File: config.mk
export PLATFORM = asap7
export DESIGN_NAME = cmd_response_rx_ctrl
export DESIGN_NICKNAME = d
export VERILOG_FILES = /design/src/rtl/sd_cmd_pkg.sv /design/src/rtl/cmd_crc7.sv /design/src/rtl/cmd_response_rx_ctrl.sv
export SDC_FILE = /design/constraint.sdc
export NUM_CORES = 1
export LEC_CHECK = 0
export BUFFER_PORTS_ARGS = -buffer_cell BUFx2_ASAP7_75t_R
export CORE_UTILIZATION = 55
export CORNER = TC
export DETAILED_ROUTE_END_ITERATION = 8
export PLACE_DENSITY = 0.86
export SLEW_MARGIN = 20
export SYNTH_ARGS = -nofsm -noshare
export SYNTH_HDL_FRONTEND = slang
export SYNTH_HIERARCHICAL = 1
export SYNTH_MINIMUM_KEEP_SIZE = 0
export SYNTH_SLANG_ARGS = --single-unit
export TNS_END_PERCENT = 20
File: constraint.sdc
# times in ps, capacitances in fF
create_clock -name sd_clock -period 641 [get_ports sd_clock]
set_input_delay 0 -clock sd_clock [delete_from_list [all_inputs] [get_ports sd_clock]]
set_output_delay 0 -clock sd_clock [all_outputs]
set_load 3 [all_outputs]
File: src/rtl/sd_cmd_pkg.sv
// Shared types and constants for the SD CMD-line response receiver.
// Consumed by cmd_response_rx_ctrl and cmd_crc7.
package sd_cmd_pkg;
  localparam int NCR_MAX_DEF   = 64;
  localparam int SHORT_LEN_DEF = 48;
  localparam int LONG_LEN_DEF  = 136;
  localparam int RESP_W        = 136;

  // x^7 + x^3 + 1
  localparam logic [6:0] CRC7_POLY = 7'h09;

  typedef enum logic [1:0] {
    S_IDLE,
    S_WAIT_START,
    S_RECEIVE,
    S_REPORT
  } rx_state_e;
endpackage

File: src/rtl/cmd_crc7.sv
// Serial CRC7 (x^7+x^3+1, init 0), one bit per enabled cycle, MSB first.
module cmd_crc7
  import sd_cmd_pkg::*;
(
  input  logic       sd_clock,
  input  logic       reset,
  input  logic       clear,
  input  logic       enable,
  input  logic       bit_in,
  output logic [6:0] crc
);
  logic fb;
  assign fb = bit_in ^ crc[6];

  always_ff @(posedge sd_clock or negedge reset) begin
    if (!reset)      crc <= '0;
    else if (clear)  crc <= '0;
    else if (enable) crc <= {crc[5:0], 1'b0} ^ ({7{fb}} & CRC7_POLY);
  end
endmodule

File: src/rtl/cmd_response_rx_ctrl.sv
// SD command response receiver: start-bit hunt within NCR, 48/136-bit shift-in,
// end-bit check and optional CRC7 check (built only when CMD_RX_CRC7_EN is defined).
module cmd_response_rx_ctrl
  import sd_cmd_pkg::*;
#(
  parameter int NCR_MAX   = NCR_MAX_DEF,
  parameter int SHORT_LEN = SHORT_LEN_DEF,
  parameter int LONG_LEN  = LONG_LEN_DEF
) (
  input  logic              sd_clock,
  input  logic              reset,
  input  logic              start,
  input  logic              long_resp,
  input  logic              crc_skip,
  input  logic              abort,
  input  logic              cmd_in,
  output logic              busy,
  output logic              done,
  output logic [RESP_W-1:0] resp_data,
  output logic              timeout_err,
  output logic              end_err,
  output logic              crc_err
);
  localparam int TW = $clog2(NCR_MAX + 1);
  localparam int CW = $clog2(LONG_LEN + 1);

  rx_state_e state, state_nxt;
  logic          long_q;
  logic [TW-1:0] timer;
  logic [CW-1:0] bit_cnt;
  logic [CW-1:0] last_idx;
  logic          accept, tmo_hit, last_bit;

  assign last_idx = long_q ? CW'(LONG_LEN - 1) : CW'(SHORT_LEN - 1);
  assign accept   = (state == S_IDLE) && start && !abort;
  assign tmo_hit  = (state == S_WAIT_START) && cmd_in && (timer == TW'(NCR_MAX - 1));
  assign last_bit = (state == S_RECEIVE) && (bit_cnt == last_idx);

  always_ff @(posedge sd_clock or negedge reset) begin
    if (!reset) state <= S_IDLE;
    else        state <= state_nxt;
  end

  always_comb begin
    state_nxt = state;
    if (abort) begin
      state_nxt = S_IDLE;
    end else begin
      unique case (state)
        S_IDLE:       if (start) state_nxt = S_WAIT_START;
        S_WAIT_START: if (!cmd_in) state_nxt = S_RECEIVE;
                      else if (tmo_hit) state_nxt = S_REPORT;
        S_RECEIVE:    if (last_bit) state_nxt = S_REPORT;
        S_REPORT:     state_nxt = S_IDLE;
        default:      state_nxt = S_IDLE;
      endcase
    end
  end

  always_comb begin
    busy = (state != S_IDLE);
    done = (state == S_REPORT);
  end

  // Datapath; an abort freezes everything so the partial frame stays visible.
  always_ff @(posedge sd_clock or negedge reset) begin
    if (!reset) begin
      long_q      <= 1'b0;
      timer       <= '0;
      bit_cnt     <= '0;
      resp_data   <= '0;
      timeout_err <= 1'b0;
      end_err     <= 1'b0;
    end else if (accept) begin
      long_q      <= long_resp;
      timer       <= '0;
      bit_cnt     <= '0;
      resp_data   <= '0;
      timeout_err <= 1'b0;
      end_err     <= 1'b0;
    end else if (!abort) begin
      case (state)
        S_WAIT_START: begin
          if (!cmd_in) begin
            resp_data <= {resp_data[RESP_W-2:0], cmd_in};
            bit_cnt   <= CW'(1);
          end else begin
            timer <= timer + TW'(1);
            if (tmo_hit) timeout_err <= 1'b1;
          end
        end
        S_RECEIVE: begin
          resp_data <= {resp_data[RESP_W-2:0], cmd_in};
          bit_cnt   <= bit_cnt + CW'(1);
          if (last_bit) end_err <= !cmd_in;
        end
        default: ;
      endcase
    end
  end

`ifdef CMD_RX_CRC7_EN
  logic       skip_q;
  logic       crc_en;
  logic [6:0] crc_calc;

  // Short frames cover indices 0..len-9 (start bit included); long frames start at 8.
  always_comb begin
    crc_en = 1'b0;
    if (!abort) begin
      if (state == S_WAIT_START)
        crc_en = !cmd_in && !long_q;
      else if (state == S_RECEIVE)
        crc_en = long_q ? (bit_cnt >= CW'(8) && bit_cnt <= CW'(LONG_LEN - 9))
                        : (bit_cnt <= CW'(SHORT_LEN - 9));
    end
  end

  cmd_crc7 u_crc7 (
    .sd_clock (sd_clock),
    .reset    (reset),
    .clear    (accept),
    .enable   (crc_en),
    .bit_in   (cmd_in),
    .crc      (crc_calc)
  );

  // On the end-bit edge the received CRC sits in resp_data[6:0].
  always_ff @(posedge sd_clock or negedge reset) begin
    if (!reset) begin
      skip_q  <= 1'b0;
      crc_err <= 1'b0;
    end else if (accept) begin
      skip_q  <= crc_skip;
      crc_err <= 1'b0;
    end else if (!abort && last_bit) begin
      crc_err <= (crc_calc != resp_data[6:0]) && !skip_q;
    end
  end
`else
  assign crc_err = 1'b0;
`endif
endmodule

File: asap7_excerpts/config.mk
# Some lines of asap7/config.mk
# The design's config.mk overrides what is set with ?=.
export DONT_USE_CELLS          = *x1p*_ASAP7* *xp*_ASAP7*
export DONT_USE_CELLS          += SDF* ICG*
export MIN_ROUTING_LAYER       ?= M2
export MIN_CLK_ROUTING_LAYER   ?= M4
export MAX_ROUTING_LAYER       ?= M7
File: asap7_excerpts/tech.lef
# Some lines of asap7/lef/asap7_tech_1x_201209.lef
LAYER M2
  TYPE ROUTING ;
  DIRECTION HORIZONTAL ;
  WIDTH 0.018 ;
  PITCH 0.045 0.036 ;
END M2
LAYER M3
  TYPE ROUTING ;
  DIRECTION VERTICAL ;
  PITCH 0.036 ;
  WIDTH 0.018 ;
END M3
LAYER M4
  TYPE ROUTING ;
  DIRECTION HORIZONTAL ;
  PITCH 0.048 ;
  WIDTH 0.024 ;
END M4
LAYER M5
  TYPE ROUTING ;
  DIRECTION VERTICAL ;
  PITCH 0.048 ;
  WIDTH 0.024 ;
END M5
LAYER M6
  TYPE ROUTING ;
  DIRECTION HORIZONTAL ;
  PITCH 0.064 ;
  WIDTH 0.032 ;
END M6
LAYER M7
  TYPE ROUTING ;
  DIRECTION VERTICAL ;
  PITCH 0.064 ;
  WIDTH 0.032 ;
  TYPE ROUTING ;
  DIRECTION VERTICAL ;
END M7
# Some lines of asap7/lef/asap7sc7p5t_28_R_1x_220121a.lef
SITE asap7sc7p5t
  CLASS CORE ;
  SIZE 0.054 BY 0.270 ;
END asap7sc7p5t
File: asap7_excerpts/setRC.tcl
# Some lines of asap7/setRC.tcl
# Resistance in kohm and capacitance in fF, per um of wire. Final timing uses extracted values instead.
set_layer_rc -layer M2 -resistance 4.62311E-02 -capacitance 1.84542E-01
set_layer_rc -layer M3 -resistance 3.63251E-02 -capacitance 1.53955E-01
set_layer_rc -layer M4 -resistance 2.03083E-02 -capacitance 1.89434E-01
set_layer_rc -layer M5 -resistance 1.93005E-02 -capacitance 1.71593E-01
set_layer_rc -layer M6 -resistance 1.18619E-02 -capacitance 1.76146E-01
set_layer_rc -layer M7 -resistance 1.25311E-02 -capacitance 1.47030E-01
set_wire_rc -signal -resistance 3.23151E-02 -capacitance 1.73323E-01
set_wire_rc -clock -resistance 5.13971E-02 -capacitance 1.44549E-01
File: asap7_excerpts/cells.lib
/* An excerpt, not the whole library; the values are those that the flow read. Cells: for some kinds
   of gate, the type with the most total area after synthesis of run 1. Some cells of the worst
   setup path after layout of run 1 are included. Delay tables are given for some arcs of that path,
   cut to the rows and columns near its slews and loads. Where several tables fit an arc's edges,
   the slowest sets its delay; tables that set no delay on this path are left out. All files have
   the units and conditions of the first. Other cells, attributes and tables are omitted. */
/* asap7/lib/NLDM/asap7sc7p5t_INVBUF_RVT_TT_nldm_220122.lib.gz */
library (asap7sc7p5t_INVBUF_RVT_TT_nldm_211120) {
  delay_model : table_lookup;
  capacitive_load_unit (1,ff);
  leakage_power_unit : "1pW";
  time_unit : "1ps";
  voltage_unit : "1V";
  input_threshold_pct_fall : 50;
  input_threshold_pct_rise : 50;
  nom_temperature : 25;
  nom_voltage : 0.7;
  output_threshold_pct_fall : 50;
  output_threshold_pct_rise : 50;
  slew_lower_threshold_pct_fall : 10;
  slew_lower_threshold_pct_rise : 10;
  slew_upper_threshold_pct_fall : 90;
  slew_upper_threshold_pct_rise : 90;
  operating_conditions (PVT_0P7V_25C) {
    process : 1;
    temperature : 25;
    voltage : 0.7;
  }
  lu_table_template (delay_template_7x7_x1) {
    variable_1 : input_net_transition;
    variable_2 : total_output_net_capacitance;
  }
  cell (BUFx2_ASAP7_75t_R) {
    area : 0.0729;
    leakage_power () {
      value : 136.426;
    }
    pin (Y) {
      direction : output;
      function : "A";
    }
    pin (A) {
      direction : input;
      capacitance : 0.534279;
      rise_capacitance : 0.534279;
      fall_capacitance : 0.53423;
    }
  }
  cell (BUFx3_ASAP7_75t_R) {
    area : 0.08748;
    pin (Y) {
      direction : output;
      function : "A";
      timing () {
        related_pin : "A";
        timing_sense : positive_unate;
        timing_type : combinational;
        cell_rise (delay_template_7x7_x1) {
          index_1 ("20, 40");
          index_2 ("23.04, 46.08, 92.16");
          values ( \
            "50.1283, 80.6707, 141.619", \
            "55.5787, 85.9752, 146.954" \
          );
        }
      }
    }
    pin (A) {
      direction : input;
      capacitance : 0.62959;
      rise_capacitance : 0.62959;
      fall_capacitance : 0.629566;
    }
  }
  cell (INVx1_ASAP7_75t_R) {
    area : 0.04374;
    leakage_power () {
      value : 51.1588;
    }
    pin (Y) {
      direction : output;
      function : "!A";
    }
    pin (A) {
      direction : input;
      capacitance : 0.619928;
      rise_capacitance : 0.619928;
      fall_capacitance : 0.619647;
    }
  }
}
/* asap7/lib/NLDM/asap7sc7p5t_OA_RVT_TT_nldm_211120.lib.gz */
library (asap7sc7p5t_OA_RVT_TT_nldm_211120) {
  lu_table_template (delay_template_7x7_x1) {
    variable_1 : input_net_transition;
    variable_2 : total_output_net_capacitance;
  }
  cell (OA211x2_ASAP7_75t_R) {
    area : 0.11664;
    pin (Y) {
      direction : output;
      function : "(A1 * B * C) + (A2 * B * C)";
      timing () {
        related_pin : "C";
        timing_sense : positive_unate;
        timing_type : combinational;
        when : "(A1 * A2 * B)";
        cell_fall (delay_template_7x7_x1) {
          index_1 ("80, 160");
          index_2 ("1.44, 2.88, 5.76");
          values ( \
            "64.0913, 68.2256, 74.6866", \
            "86.499, 91.0953, 98.195" \
          );
        }
      }
    }
    pin (A1) {
      direction : input;
      capacitance : 0.488092;
      rise_capacitance : 0.483123;
      fall_capacitance : 0.488092;
    }
    pin (A2) {
      direction : input;
      capacitance : 0.516908;
      rise_capacitance : 0.516651;
      fall_capacitance : 0.516908;
    }
    pin (B) {
      direction : input;
      capacitance : 0.393812;
      rise_capacitance : 0.393812;
      fall_capacitance : 0.387549;
    }
    pin (C) {
      direction : input;
      capacitance : 0.404454;
      rise_capacitance : 0.404454;
      fall_capacitance : 0.395856;
    }
  }
  cell (OAI21x1_ASAP7_75t_R) {
    area : 0.11664;
    leakage_power () {
      value : 140.085;
    }
    pin (Y) {
      direction : output;
      function : "(!A1 * !A2) + (!B)";
    }
    pin (A1) {
      direction : input;
      capacitance : 1.1124;
      rise_capacitance : 1.1124;
      fall_capacitance : 1.09705;
    }
    pin (A2) {
      direction : input;
      capacitance : 0.952497;
      rise_capacitance : 0.952497;
      fall_capacitance : 0.952422;
    }
    pin (B) {
      direction : input;
      capacitance : 1.25069;
      rise_capacitance : 1.24855;
      fall_capacitance : 1.25069;
    }
  }
}
/* asap7/lib/NLDM/asap7sc7p5t_SEQ_RVT_TT_nldm_220123.lib */
library (asap7sc7p5t_SEQ_RVT_TT_nldm_220123) {
  lu_table_template (delay_template_7x7) {
    variable_1 : input_net_transition;
    variable_2 : total_output_net_capacitance;
  }
  cell (DFFASRHQNx1_ASAP7_75t_R) {
    area : 0.37908;
    leakage_power () {
      value : 288.555;
    }
    pin (QN) {
      direction : output;
      function : "IQN";
      timing () {
        related_pin : "CLK";
        timing_sense : non_unate;
        timing_type : rising_edge;
        cell_rise (delay_template_7x7) {
          index_1 ("5, 10, 20");
          index_2 ("5.76, 11.52, 23.04, 46.08");
          values ( \
            "79.1087, 103.387, 149.391, 240.437", \
            "80.8384, 105.117, 151.12, 242.151", \
            "84.197, 108.496, 154.343, 245.679" \
          );
        }
      }
    }
    pin (CLK) {
      direction : input;
      capacitance : 0.462899;
      rise_capacitance : 0.462899;
      fall_capacitance : 0.461096;
    }
    pin (D) {
      direction : input;
      capacitance : 0.561679;
      rise_capacitance : 0.561679;
      fall_capacitance : 0.558755;
    }
    pin (RESETN) {
      direction : input;
      capacitance : 0.73979;
      rise_capacitance : 0.73979;
      fall_capacitance : 0.737324;
    }
    pin (SETN) {
      direction : input;
      capacitance : 1.07945;
      rise_capacitance : 1.07724;
      fall_capacitance : 1.07945;
    }
    ff (IQN,IQNN) {
      clear : "!SETN";
      clocked_on : "CLK";
      next_state : "!D";
      preset : "!RESETN";
    }
  }
}
/* asap7/lib/NLDM/asap7sc7p5t_SIMPLE_RVT_TT_nldm_211120.lib.gz */
library (asap7sc7p5t_SIMPLE_RVT_TT_nldm_211120) {
  lu_table_template (delay_template_7x7_x1) {
    variable_1 : input_net_transition;
    variable_2 : total_output_net_capacitance;
  }
  cell (AND2x2_ASAP7_75t_R) {
    area : 0.08748;
    pin (Y) {
      direction : output;
      function : "(A * B)";
      timing () {
        related_pin : "A";
        timing_sense : positive_unate;
        timing_type : combinational;
        cell_rise (delay_template_7x7_x1) {
          index_1 ("80, 160, 320");
          index_2 ("1.44, 2.88");
          values ( \
            "32.5151, 36.3332", \
            "39.8193, 43.8073", \
            "48.5292, 52.9211" \
          );
        }
      }
    }
    pin (A) {
      direction : input;
      capacitance : 0.483326;
      rise_capacitance : 0.483326;
      fall_capacitance : 0.470103;
    }
    pin (B) {
      direction : input;
      capacitance : 0.526322;
      rise_capacitance : 0.526025;
      fall_capacitance : 0.526322;
    }
  }
  cell (AND3x1_ASAP7_75t_R) {
    area : 0.08748;
    pin (Y) {
      direction : output;
      function : "(A * B * C)";
      timing () {
        related_pin : "C";
        timing_sense : positive_unate;
        timing_type : combinational;
        cell_rise (delay_template_7x7_x1) {
          index_1 ("10, 20");
          index_2 ("0.72, 1.44, 2.88");
          values ( \
            "24.2844, 28.0267, 34.4878", \
            "26.0358, 29.7683, 36.2138" \
          );
        }
      }
    }
    pin (A) {
      direction : input;
      capacitance : 0.589755;
      rise_capacitance : 0.589102;
      fall_capacitance : 0.589755;
    }
    pin (B) {
      direction : input;
      capacitance : 0.553015;
      rise_capacitance : 0.553015;
      fall_capacitance : 0.541101;
    }
    pin (C) {
      direction : input;
      capacitance : 0.55229;
      rise_capacitance : 0.55229;
      fall_capacitance : 0.539277;
    }
  }
  cell (NOR2x1_ASAP7_75t_R) {
    area : 0.08748;
    pin (Y) {
      direction : output;
      function : "(!A * !B)";
      timing () {
        related_pin : "A";
        timing_sense : negative_unate;
        timing_type : combinational;
        cell_fall (delay_template_7x7_x1) {
          index_1 ("160, 320");
          index_2 ("2.88, 5.76");
          values ( \
            "51.2644, 69.1063", \
            "69.6452, 93.8672" \
          );
        }
      }
    }
    pin (A) {
      direction : input;
      capacitance : 1.00136;
      rise_capacitance : 0.963743;
      fall_capacitance : 1.00136;
    }
    pin (B) {
      direction : input;
      capacitance : 1.01718;
      rise_capacitance : 1.01718;
      fall_capacitance : 1.01471;
    }
  }
  cell (OR3x1_ASAP7_75t_R) {
    area : 0.08748;
    leakage_power () {
      value : 98.7865;
    }
    pin (Y) {
      direction : output;
      function : "(A) + (B) + (C)";
    }
    pin (A) {
      direction : input;
      capacitance : 0.591509;
      rise_capacitance : 0.591509;
      fall_capacitance : 0.589412;
    }
    pin (B) {
      direction : input;
      capacitance : 0.553062;
      rise_capacitance : 0.541743;
      fall_capacitance : 0.553062;
    }
    pin (C) {
      direction : input;
      capacitance : 0.553348;
      rise_capacitance : 0.540973;
      fall_capacitance : 0.553348;
    }
  }
}
## Word-level counts from Yosys, hierarchy flattened

Index checks and enable logic that the tools add are counted.
Widths: inputs -> output; s select.

| storage, ports and cells | value |
|---|---|
| flip-flop bits (word level) | 156 |
| logic and storage cells | 67 |

| cells by class | value |
|---|---|
| add/subtract/negate cells | 2 |
| eq/ne operators | 10 |
| multiplexer cells | 28 |
| reduce and logical (&&, ||, !) cells | 20 |

Operators with widths:

| cell | number |
|---|---|
| $mux 136 | 3 |
| $pmux 136 s2 | 1 |
| $mux 8 | 4 |
| $mux 7 | 4 |
| $pmux 8 s2 | 1 |
| $reduce_and 3->1 | 4 |
| $reduce_bool 2->1 | 6 |
| $mux 2 | 5 |
| $mux 1 | 9 |
| $ne 3x3->1 const B | 3 |
| $add 8x1->8 const B | 1 |
| $eq 8x8->1 | 1 |
| $pmux 2 s4 | 1 |
| $add 7x1->7 const B | 1 |
| $eq 7x6->1 const B | 1 |
| $logic_and 1x1->1 | 5 |
| $eq 2x2->1 const B | 2 |
| $ne 4x4->1 const B | 1 |
| $reduce_and 4->1 | 1 |
| $reduce_bool 3->1 | 1 |
| $eq 2x1->1 const B | 1 |
| $logic_not 1->1 | 2 |
| $logic_not 2->1 | 1 |
| $ne 2x1->1 const B | 1 |

## Depth between registers and ports, before layout

Gate-level depths: netlist of run 1.

| depth | value |
|---|---|
| depth after elaboration | 8 |
| gate-level depth with buffers | 7 |
| depth with buffers taken out | 5 |

## Worst setup path after synthesis of run 1

No wires, ideal clock.

| path | value |
|---|---|
| path type | reg2reg |
| from | register state[1] |
| to | register resp_data[20] |
| library setup time | 28.0 ps |
| arrival | 250.2 ps |
| data required time | 613.0 ps |
| slack | 362.8 ps |
| stages on the path, launching flop included | 8 |
| path buffers | 2 |
| period minus slack after synthesis | 278.2 ps |
| cells stage by stage | DFFASRHQNx1 -> INVx3 -> NAND2x1 -> AOI21x1 -> BUFx6f -> BUFx6f -> OR3x1 -> OAI21x1 |

| between the ends | value |
|---|---|
| cells in the longest elaborated chain, start to end | 5 |
| elaborated cells between the ends (all ways) | 12 |
| classes of those cells | 4 x eq/ne; 3 x mux; 5 x reduce/logical |

Ends and longest elaborated chain:

| element | RTL line | text |
|---|---|---|
| from (decl) | cmd_response_rx_ctrl.sv:27 | `rx_state_e state, state_nxt;` |
| from (signal assigned) | cmd_response_rx_ctrl.sv:41 | `else state <= state_nxt;` |
| $logic_not 2->1 | cmd_response_rx_ctrl.sv:35 | `assign accept = (state == S_IDLE) && start && !abort;` |
| $logic_and 1x1->1 (2 in a row) | cmd_response_rx_ctrl.sv:35 |  |
| $ne 3x3->1 (no line), or another cell as far along | -- |  |
| $reduce_and 3->1 (no line) | -- |  |
| to (signal assigned) | cmd_response_rx_ctrl.sv:85 | `resp_data <= {resp_data[RESP_W-2:0], cmd_in};` |
| to (signal assigned) | cmd_response_rx_ctrl.sv:93 | `resp_data <= {resp_data[RESP_W-2:0], cmd_in};` |
| to (decl) | cmd_response_rx_ctrl.sv:19 | `output logic [RESP_W-1:0] resp_data,` |

Several ways; a longest one is shown, not always the timed one. The select of a mux whose other input is x is not followed.
A chain may end at the register's enable or synchronous reset.

## Worst setup path in the final report of run 1

| path | value |
|---|---|
| from | register state[0] |
| to | register bit_cnt[4] |

| between the ends | value |
|---|---|
| cells in the longest elaborated chain, start to end | 5 |
| elaborated cells between the ends (all ways) | 12 |
| classes of those cells | 4 x eq/ne; 3 x mux; 5 x reduce/logical |

Ends and longest elaborated chain:

| element | RTL line | text |
|---|---|---|
| $logic_not 2->1 | cmd_response_rx_ctrl.sv:35 |  |
| $logic_and 1x1->1 (2 in a row) | cmd_response_rx_ctrl.sv:35 |  |
| $ne 3x3->1 (no line), or another cell as far along | -- |  |
| $reduce_and 3->1 (no line) | -- |  |
| to (signal assigned) | cmd_response_rx_ctrl.sv:94 | `bit_cnt <= bit_cnt + CW'(1);` |
| to (decl) | cmd_response_rx_ctrl.sv:30 | `logic [CW-1:0] bit_cnt;` |

Several ways; a longest one is shown, not always the timed one. The select of a mux whose other input is x is not followed.

## The excerpt's cells in the synthesized netlist of run 1

Instances and area:

| library cell | number | area (sq um) |
|---|---|---|
| DFFASRHQNx1 | 156 | 59.136 |
| OAI21x1 | 147 | 17.146 |
| OR3x1 | 146 | 12.772 |
| INVx1 | 143 | 6.255 |
| BUFx2 | 33 | 2.406 |
| NOR2x1 | 8 | 0.700 |
| OA211x2 | 6 | 0.700 |
| AND3x1 | 7 | 0.612 |
| AND2x2 | 6 | 0.525 |
| BUFx3 | 5 | 0.437 |
| other types (15) | 52 | 5.774 |
| total | 709 | 106.463 |

## Slew, load and delay along the final worst setup path of run 1

Loads are pin plus wire capacitance. Wire resistance can move a delay away from a plain table lookup.

| start of the path | value |
|---|---|
| path type | reg2reg |
| clock arrival at the launching flip-flop | 83.6 ps |

Arc by arc:

| library cell | timing arc | transitions | wire delay to the input (ps) | input slew (ps) | load capacitance (fF) | cell delay (ps) |
|---|---|---|---|---|---|---|
| DFFASRHQNx1 | CLK->QN | rise->rise | 0.0 | 16.3 | 12.98 | 112.1 |
| AND2x2 | A->Y | rise->rise | 1.8 | 128.9 | 2.62 | 40.1 |
| AND3x1 | C->Y | rise->rise | 0.1 | 19.2 | 1.47 | 29.7 |
| BUFx3 | A->Y | rise->rise | 0.1 | 20.3 | 56.31 | 70.4 |
| NOR2x1 | A->Y | rise->fall | 8.5 | 194.3 | 5.45 | 72.1 |
| OA211x2 | C->Y | fall->fall | 0.3 | 81.7 | 0.76 | 62.6 |

| end of the path | value |
|---|---|
| arrival | 481.5 ps |
| data required time | 717.3 ps |
| slack | 235.8 ps |

==> metrics.csv, run 1 <==
metric,value,unit
min_period_over_period,0.6321,
die_area,253.2,µm²
yosysSeqAreaShare,0.5555,
max_freq,2468,MHz
insertion_delay,86,ps
critPathMaxFanout,77,
syn_avg_cell_area,0.1502,µm²
crit_path_end_kind,register,
ys_seq_elements,156,
p_leak,99.28,nW
clock-sinks,156,
drt_wl_total,2026,µm
grt_pass1_vias,6825,
die_h,15.91,µm
cts_root_buf,BUFx4,
fill_cells,959,
tightestPinTransition,238.8,ps
cts_tree,built,
dpl.cell_count,1070,
relSlewSlack,0.2538,
numCtsBuffers,17,
rr_worst_depth,5,
core_area,191.1,µm²
cp.required,717,ps
setup-violations-final,0,
post-route-util,0.6808,
synthTopCellsByCount,"DFFASRHQNx1, OAI21x1, OR3x1, INVx1, BUFx2",
drt_iter0_markers,230,
drt-pass1-iter-count,4,
crit_path_start_kind,register,
grt_max_degree,103,
fin_crit,405.2,ps
stdcell_count,1123,
status,"finished, final reports clean",
synth_cell_types,25,
avgRoutedWirePerCell,1.804,µm
finalPower,0.0004840,W
port_buffers,145,
hold_viol,0,
arrival,482,ps
fp-row-count,51,
p_per_area,3720,nW/µm²
num_vias,7424,
viasPerCell,6.611,
maxCapViolCount,0,
fin_setup_tns,0,ps
critPathKind,reg2reg,
nets,1015,
netlist_top_cells_area,"DFFASRHQNx1, OAI21x1, OR3x1",
grt_first_pass_wirelength,3308,µm
synthArstFlopShare,1.000,
initial_utilization,0.5571,
layout-drive-gt1-share,0.2272,
synthDominantCellAreaShare,0.5555,
place_hpwl,1344,µm
clockBufferDepth,2,
syn_area,106.5,µm²
grt_overflow_total,0,
netlist.top_cell.by_area,DFFASRHQNx1,
grt_usage,0.1000,
multi_input_area,36.26,µm²
path_clk_slew,16,ps
drt_drc_violations_left,0,
fin_skew,6.614,ps
ios,148,
yosys_warnings,32,
synthCells,709,
yosysMostFrequentCell,DFFASRHQNx1,
area_growth,22.20,%
ant_nets,0,
rsz0062_at_grt,no,
cts_htree_levels,4,
ff_latch_area,59.14,µm²
hp-class,in2async,
peakVddDrop,1.796,mV
n_antenna_cell,0,
fp.dieW,15.91,µm
synth_flop_cell,DFFASRHQNx1,
gp_congestion,0.5397,
drv_slew,0,
[worst max-delay path, cell delays in order, from the launching register on]
cell         delay, ps
DFFASRHQNx1        112
AND2x2              40
AND3x1              30
BUFx3               70
NOR2x1              72
OA211x2             63
[cells in the final DEF (no fill, tap or decap), types with 2 or more instances in the layout]
cell,instances
DFFASRHQNx1,156
INVx5,4
BUFx6f,4
OR4x1,2
AO21x1,6
INVx3,5
BUFx3,5
BUFx8,4
OR5x1,2
AND2x2,6
INVx4,2
AND3x1,7
TIEHIx1,156
OA211x2,6
BUFx2,165
BUFx4,2
BUFx10,16
NAND2x1,4
OA21x2,2
XOR2x2,3
OAI21x1,147
OR3x1,146
INVx1,143
AOI21x1,3
OR2x2,4
NOR2x1,8
AND4x1,7
[routing by layer]
layer	vias to the layer above	track usage	wire (µm)
M5	2	0.02490	61
M4	89	0.03724	244
M6	0	0	1
M1	2732	-	-
M7	-	0	0
M2	4093	0.2341	694
M3	508	0.1981	1024
[final cells by class]
type,instances,share of cell area
clock buffer,21,0.03048
inverter,145,0.04920
multi-input combinational,356,0.2787
clock inverter,11,0.009526
sequential,156,0.4546
timing repair buffer,175,0.1019
tap,102,0.02286
tie,157,0.05279
[flip-flops by register name, indices dropped and copies added, names as in the netlist]
name and cells:
end_err 1, state 2, long_q 1, resp_data 136, timeout_err 1, timer 7
bit_cnt 8
[logic make-up after synthesis]
group | share of synthesized area
AO/OA/AOI/OAI | 0.1800
XOR/XNOR | 0.004519
buffers and inverters | 0.1033
flip-flops | 0.5555
other | 0.0008217
AND/OR/NAND/NOR | 0.1560
[what timing repair did]
action                                 CTS  global route
setup buffers                            0             0
hold buffers                            20             1
endpoints found under the hold margin  110             6
[worst paths after layout]
check | slack, ps | from | endpoint
hold reg to reg | 53 | resp_data[20]$_DFFE_PN0P_ | resp_data[21]$_DFFE_PN0P_
min in group sd_clock | 8 | abort | state[1]$_DFFE_PN0P_
setup reg to reg | 236 | state[0]$_DFFE_PN0P_ | bit_cnt[4]$_DFFE_PN0P_
max in group asynchronous | 545 | reset | resp_data[70]$_DFFE_PN0P_
setup / recovery | 236 | state[0]$_DFFE_PN0P_ | bit_cnt[4]$_DFFE_PN0P_
hold / removal | 2 | reset | resp_data[56]$_DFFE_PN0P_
[power by group]
part / switching, W / internal [W]
Combinational: 0.0000448 / 0.0000147
Sequential: 0.00000698 / 0.000166
Clock: 0.000117 / 0.000135
Total: 0.000169 / 0.000315
[metrics by stage]
stage | instance area, µm² | worst slack, ps | hold WS [ps]
final | 130.1 | 235.8 | 2.341
after global routing | 130.1 | 219.6 | 8.336
after CTS | 130.0 | 235.9 | 0.06822
after detailed placement | 123.3 | 242.1 | 30.58
after global placement | 123.0 | 223.7 | 30.75
after floorplan | 113.2 | 362.8 | -21.16
(Power assumes the default switching activity.)
==> inputs of run 2 (changes only) <==
- ABC_AREA: unset -> 1
- PLACE_DENSITY: 0.86 -> 0.85
- clock period: 641 -> 405 ps (I/O delays scaled with it)
==> run 2 against run 1 <==
Count of clock-buffer cells in the layout is 3 higher. Maximum frequency is 18% higher. Power grew to 4.6 times the previous value. Area after synthesis is 10% higher. Sequential share of layout area is 3.6 points lower. Worst setup slack worse by 180 ps.
==> metrics.csv, run 2 <==
metric,value,unit,change
cts_setup_buffers,0,,unchanged
place_area,134.6,µm²,+9.2%
p_leak,111.6,nW,+12%
grt_usage,0.09281,,-0.007194
cts_root_buf,BUFx4,,
netlist.top_cell.by_area,DFFASRHQNx1,,
synth_flop_cell,DFFASRHQNx1,,
yosys_warnings,32,,unchanged
ant_nets,0,,unchanged
hold_viol,0,,unchanged
crit_path_end_kind,register,,
synth-simple-area-share,0.2591,,+0.1031
synth_cell_types,29,,+16%
layout_commonest_cell,BUFx2,,
grt_first_pass_wirelength,3466,µm,+4.8%
gp_congestion,0.5347,,-0.93%
hold_start,long_resp,,
arrival,407,ps,-74 ps
synthTopCellsByCount,"INVx1, DFFASRHQNx1, NOR2x1, AND2x2, AO21x1",,
drt_drc_violations_left,0,,unchanged
port_buffers,145,,unchanged
synthArstFlopShare,1.000,,unchanged
synthAdderAreaFrac,0,,unchanged
multi_input_area,46.44,µm²,+28%
crit_start,state[1]$_DFFE_PN0P_,,
fp-row-count,53,,+3.9%
p_per_area,15680,nW/µm²,+320%
hp-class,in2reg,,
crit_path_start_kind,register,,
synthCells,885,,+25%
peakVddDrop,4.762,mV,+170%
cts_htree_levels,4,,unchanged
finalPower,0.002216,W,+360%
fin_skew,5.248,ps,-1.367 ps
largest_reg_flops,136,,unchanged
drt_iter0_markers,227,,-1.3%
top_register,resp_data,,
place_hpwl,1429,µm,+6.3%
clockBufferDepth,2,,unchanged
drv_slew,0,,unchanged
rsz0062_at_grt,no,,
yosys.area_share.xor_xnor,0,,-0.004519
layout-drive-gt1-share,0.3024,,+0.07519
yosysSeqAreaShare,0.5033,,-0.05218
syn_avg_cell_area,0.1328,µm²,-12%
die_area,276.1,µm²,+9.0%
largestRegisters,"resp_data: 136 flops, bit_cnt: 8 flops, timer: 7 flops",,
fp.dieW,16.62,µm,+4.4%
syn_area,117.5,µm²,+10%
n_antenna_cell,0,,unchanged
grt_overflow_total,0,,unchanged
relSlewSlack,0.4316,,+0.1778
fin_setup_tns,0,ps,unchanged
cp.required,468,ps,-249 ps
synth_comb_area_leader,simple AND/OR/NAND/NOR gates,,
core_area,208.6,µm²,+9.2%
synth_compound_area_frac,0.1361,,-0.04383
min_period_over_period,0.8499,,+0.2178
grt_max_degree,87,,-16%
path_clk_slew,16,ps,about the same
final_area,141.4,µm²,+8.7%
clock-sinks,156,,unchanged
area_growth,20.34,%,
num_vias,7977,,+7.4%
critPathKind,reg2reg,,
fill_cells,1070,,+12%
maxCapViolCount,0,,unchanged
status,"finished, final reports clean",,
netlist_top_cells_area,"DFFASRHQNx1, NOR2x1, AND2x2",,
grt_pass1_vias,7464,,+9.4%
mostFrequentLayoutCells,"BUFx2, INVx1, NOR2x1, DFFASRHQNx1, TIEHIx1",,
numCtsBuffers,17,,unchanged
drt_wl_total,2066,µm,+2.0%
r2r-start,state[1]$_DFFE_PN0P_,,
max_freq,2905,MHz,+18%
avgRoutedWirePerCell,1.586,µm,-12%
yosysMostFrequentCell,INVx1,,
ff_latch_area,59.14,µm²,unchanged
insertion_delay,85,ps,about the same
setup-violations-final,0,,unchanged
die_h,16.62,µm,+4.4%
ios,148,,unchanged
drt-pass1-iter-count,2,,-2
nets,1192,,+17%
post-route-util,0.6777,,-0.003073
cts_tree,built,,
critPathMaxFanout,61,,-21%
tightestPinTransition,181.9,ps,-56.90 ps
initial_utilization,0.5632,,+0.006065
ys_seq_elements,156,,unchanged
fin_crit,344.2,ps,-60.97 ps
viasPerCell,6.122,,-7.4%
synthDominantCellAreaShare,0.5033,,-0.05218
-- run 2: cell count changes in the layout (fill, tap and decap cells not counted), moves of 20 or more --
cell	delta
OAI21x1	-132
AO21x1	+139
OR3x1	-145
NAND2x1	+20
NOR2x1	+148
AND2x2	+139
-- run 2: final cells by class --
cell class / instances / area share
clock buffer: 24 / 0.03186
clock inverter: 7 / 0.004434
inverter: 160 / 0.04980
multi-input combinational: 515 / 0.3284
sequential: 156 / 0.4182
tap: 106 / 0.02186
tie: 157 / 0.04857
timing repair buffer: 178 / 0.09682
-- run 2: routing by layer --
| layer | global-route usage | routed length (µm) |
|---|---|---|
| M2 | 0.2250 | 775 |
| M5 | 0.01995 | 51 |
| M3 | 0.1776 | 991 |
| M6 | 0 | 0 |
| M7 | 0 | 0 |
| M4 | 0.03588 | 248 |
-- run 2: logic make-up (layout without fill, tap and decap cells) --
logic type / count (synthesis) / after routing
compound gates: 173 / 173
other cells: 2 / 157
flops: 156 / 156
buf+inv: 212 / 369
simple gates: 342 / 342
-- run 2: path summary, 6_finish.rpt --
check                           slack, ps  cells past startpoint                          to
worst min-delay path                    5                      6          long_q$_DFFE_PN0P_
max in group asynchronous             322                      6  resp_data[125]$_DFFE_PN0P_
worst max register to register         61                      8    resp_data[5]$_DFFE_PN0P_
worst min register to register         57                      1  resp_data[135]$_DFFE_PN0P_
worst max-delay path                   61                      8    resp_data[5]$_DFFE_PN0P_
min in group asynchronous               8                      6   resp_data[56]$_DFFE_PN0P_
-- run 2: power by group --
part           total (W)  internal (W)  leakage, nW  switching (W)
logic            0.00105      0.000482         81.5       0.000563
registers       0.000761      0.000618         22.7       0.000142
clock network   0.000411      0.000235         7.38       0.000176
-- run 2: critical path: stages (launching register included) --
cell and delay (ps):
DFFASRHQNx1 91, INVx2 28, NAND2x1 16, NAND2x1 23, OAI21x1 19, BUFx10 35, BUFx10 42, NOR2x1 19
AO21x1 20
-- run 2: repair_timing --
action,4_1_cts,5_1_grt
hold buffers,21,0
endpoints found under the setup margin,0,0
hold endpoints to repair,77,0
-- run 2: metrics by stage --
stage          setup WS [ps]  cells  hold WS, ps
2_1_floorplan          120.3   1040       -21.16
3_3_place_gp           80.52   1251        25.38
3_5_place_dp           77.42   1251        26.04
4_1_cts                71.53   1303        2.705
5_1_grt                54.91   1303        3.144
6_report               60.79   1303        5.457
==> inputs of run 3 (changes only) <==
- clock period: 405 -> 330 ps (I/O delays scaled with it)
==> run 3 against run 2 <==
Highest routed layer unchanged. Worst setup slack lost 43 ps. Flip-flop and latch count is the same. Routed wire length grew 2.7%. Die area is the same. Sequential power grew 22%. Non-clock buffer count grew 15. Combinational power grew 25%.
==> metrics.csv, run 3 (synthesis gave the netlist of run 2 again) <==
metric,value,unit,change
setup-violations-final,0,,unchanged
mostFrequentLayoutCells,"BUFx2, INVx1, NOR2x1, DFFASRHQNx1, TIEHIx1",,
ios,148,,unchanged
rsz0062_at_grt,no,,
max_freq,3203,MHz,+10%
ant_nets,0,,unchanged
cp_slowest_stage_delay,79,ps,-12 ps
fp-row-count,53,,unchanged
p_leak,114.8,nW,+2.9%
fin_skew,5.610,ps,+0.3627 ps
crit_buf_inv,3,,unchanged
ff2ff_setup_slack,18,ps,-43 ps
grt_max_degree,50,,-43%
crit_path_end_kind,register,,
place_hpwl,1510,µm,+5.6%
initial_utilization,0.5632,,unchanged
crit_end,resp_data[108]$_DFFE_PN0P_,,
postLayoutSetupSlackWorst,17.75,ps,-43.04 ps
cpLargestDelayFamily,buffers and inverters,,
ctsHoldBuffers,23,,+9.5%
worst_path_most_repeated_cell,BUFx6f,,
maxCapViolCount,0,,unchanged
viasPerCell,6.154,,+0.52%
cts_tree,built,,
drt-pass1-iter-count,4,,+2
core_area,208.6,µm²,unchanged
grt_overflow_total,0,,unchanged
cp.required,395,ps,-73 ps
n_antenna_cell,0,,unchanged
cp_slowest_cell,DFFASRHQNx1,,
gp_congestion,0.5395,,+0.90%
critPathKind,reg2reg,,
drt_wl_total,2122,µm,+2.7%
status,"finished, final reports clean",,
path_clk_slew,16,ps,about the same
arrival,377,ps,-30 ps
drt_iter0_markers,199,,-12%
wl_m2,775,µm,unchanged
crit_start,state[1]$_DFFE_PN0P_,,
drv_slew,0,,unchanged
fp.dieW,16.62,µm,unchanged
top_register,resp_data,,
peakVddDrop,5.580,mV,+17%
p_per_area,19140,nW/µm²,+22%
num_vias,8111,,+1.7%
routed-wl-m3,1031,µm,+4.0%
tightestPinTransition,156.5,ps,-25.35 ps
cts_root_buf,BUFx4,,
min_period_over_period,0.9462,,+0.09631
fin_crit,312.3,ps,-31.96 ps
layout-drive-gt1-share,0.3111,,+0.008633
die_area,276.1,µm²,unchanged
grt_first_pass_wirelength,3515,µm,+1.4%
cp_cell_sequence,BUFx3 > AND3x1 > OAI21x1 > BUFx6f > BUFx6f > NOR2x1 > AO21x1,,
hold_viol,0,,unchanged
numCtsBuffers,17,,unchanged
layout_commonest_cell,BUFx2,,
clock-sinks,156,,unchanged
critPathMaxFanout,27,,-56%
rr_worst_depth,7,,-1
nets,1207,,+1.3%
largest_reg_flops,136,,unchanged
reg2reg_to,resp_data[108]$_DFFE_PN0P_,,
clockBufferDepth,2,,unchanged
port_buffers,145,,unchanged
crit_path_start_kind,register,,
grt_pass1_vias,7608,,+1.9%
relSlewSlack,0.5108,,+0.07922
r2r-start,state[1]$_DFFE_PN0P_,,
die_h,16.62,µm,unchanged
fin_setup_tns,0,ps,unchanged
hp-class,in2async,,
route.m4.wl,255,µm,+2.8%
cts_setup_buffers,0,,unchanged
area_growth,22.17,%,
insertion_delay,85,ps,about the same
place_ws,30.59,ps,-46.83 ps
grt_usage,0.09465,,+0.001832
largestRegisters,"resp_data: 136 flops, bit_cnt: 8 flops, timer: 7 flops",,
cts_htree_levels,4,,unchanged
path_depth,7,,-1
drt_drc_violations_left,0,,unchanged
avgRoutedWirePerCell,1.610,µm,+1.5%
[run 3: cell types whose count changed in the layout (fill, tap and decap cells not counted)]
cell / change
BUFx3: -1
INVx4: -1
BUFx6f: +16
CKINVDCx6p67: +1
INVx5: +2
BUFx8: +2
BUFx10: -5
INVx6: +1
[run 3: layout make-up]
class	count	area, µm²
Inverter	160	7.042
Fill cell	1095	65.09
Multi-Input combinational cell	515	46.44
Tie cell	157	6.867
Tap cell	106	3.091
Sequential cell	156	59.14
Clock buffer	21	4.097
Timing Repair Buffer	193	15.67
Clock inverter	10	1.210
[run 3: metrics by stage]
stage          total power [W]  hold slack (ps)  utilization  std cells  instance area [µm²]
5_1_grt               0.002846            2.327       0.6881       1318                143.6
2_1_floorplan         0.001927           -21.16            -       1040                124.3
3_3_place_gp          0.002233            25.25       0.6541       1264                136.5
3_5_place_dp          0.002251            25.47       0.6541       1264                136.5
4_1_cts               0.002760            2.022       0.6881       1318                143.6
6_report              0.002747            5.039       0.6881       1318                143.6
[run 3: worst reg2reg max path, stage delays in order (launching register included)]
cell	delay [ps]
DFFASRHQNx1	79
BUFx3	33
AND3x1	37
OAI21x1	23
BUFx6f	35
BUFx6f	48
NOR2x1	21
AO21x1	18
[run 3: worst min path at each step]
| stage | start | to | cells past startpoint |
|---|---|---|---|
| floorplan | reset | bit_cnt[0]$_DFFE_PN0P_ | 0 |
| global placement | long_resp | long_q$_DFFE_PN0P_ | 2 |
| detailed placement | long_resp | long_q$_DFFE_PN0P_ | 2 |
| CTS | long_resp | long_q$_DFFE_PN0P_ | 6 |
| global route | reset | resp_data[40]$_DFFE_PN0P_ | 6 |
| finish | reset | resp_data[40]$_DFFE_PN0P_ | 6 |
[run 3: routing by layer]
layer  share of wire  global-route usage  up-vias
M1                 -                   -     3117
M2              0.37              0.2270     4400
M3              0.49              0.1833      505
M4              0.12             0.03081       89
M5             0.028             0.02592        0
M6                 0                   0        0
M7                 0                   0        -
[run 3: report_power, final]
part           leakage [nW]  internal (W)  total (W)  switching [W]
combinational          84.8      0.000613    0.00131       0.000702
clock                  7.28      0.000272   0.000500       0.000228
sequential             22.7      0.000759   0.000932       0.000174
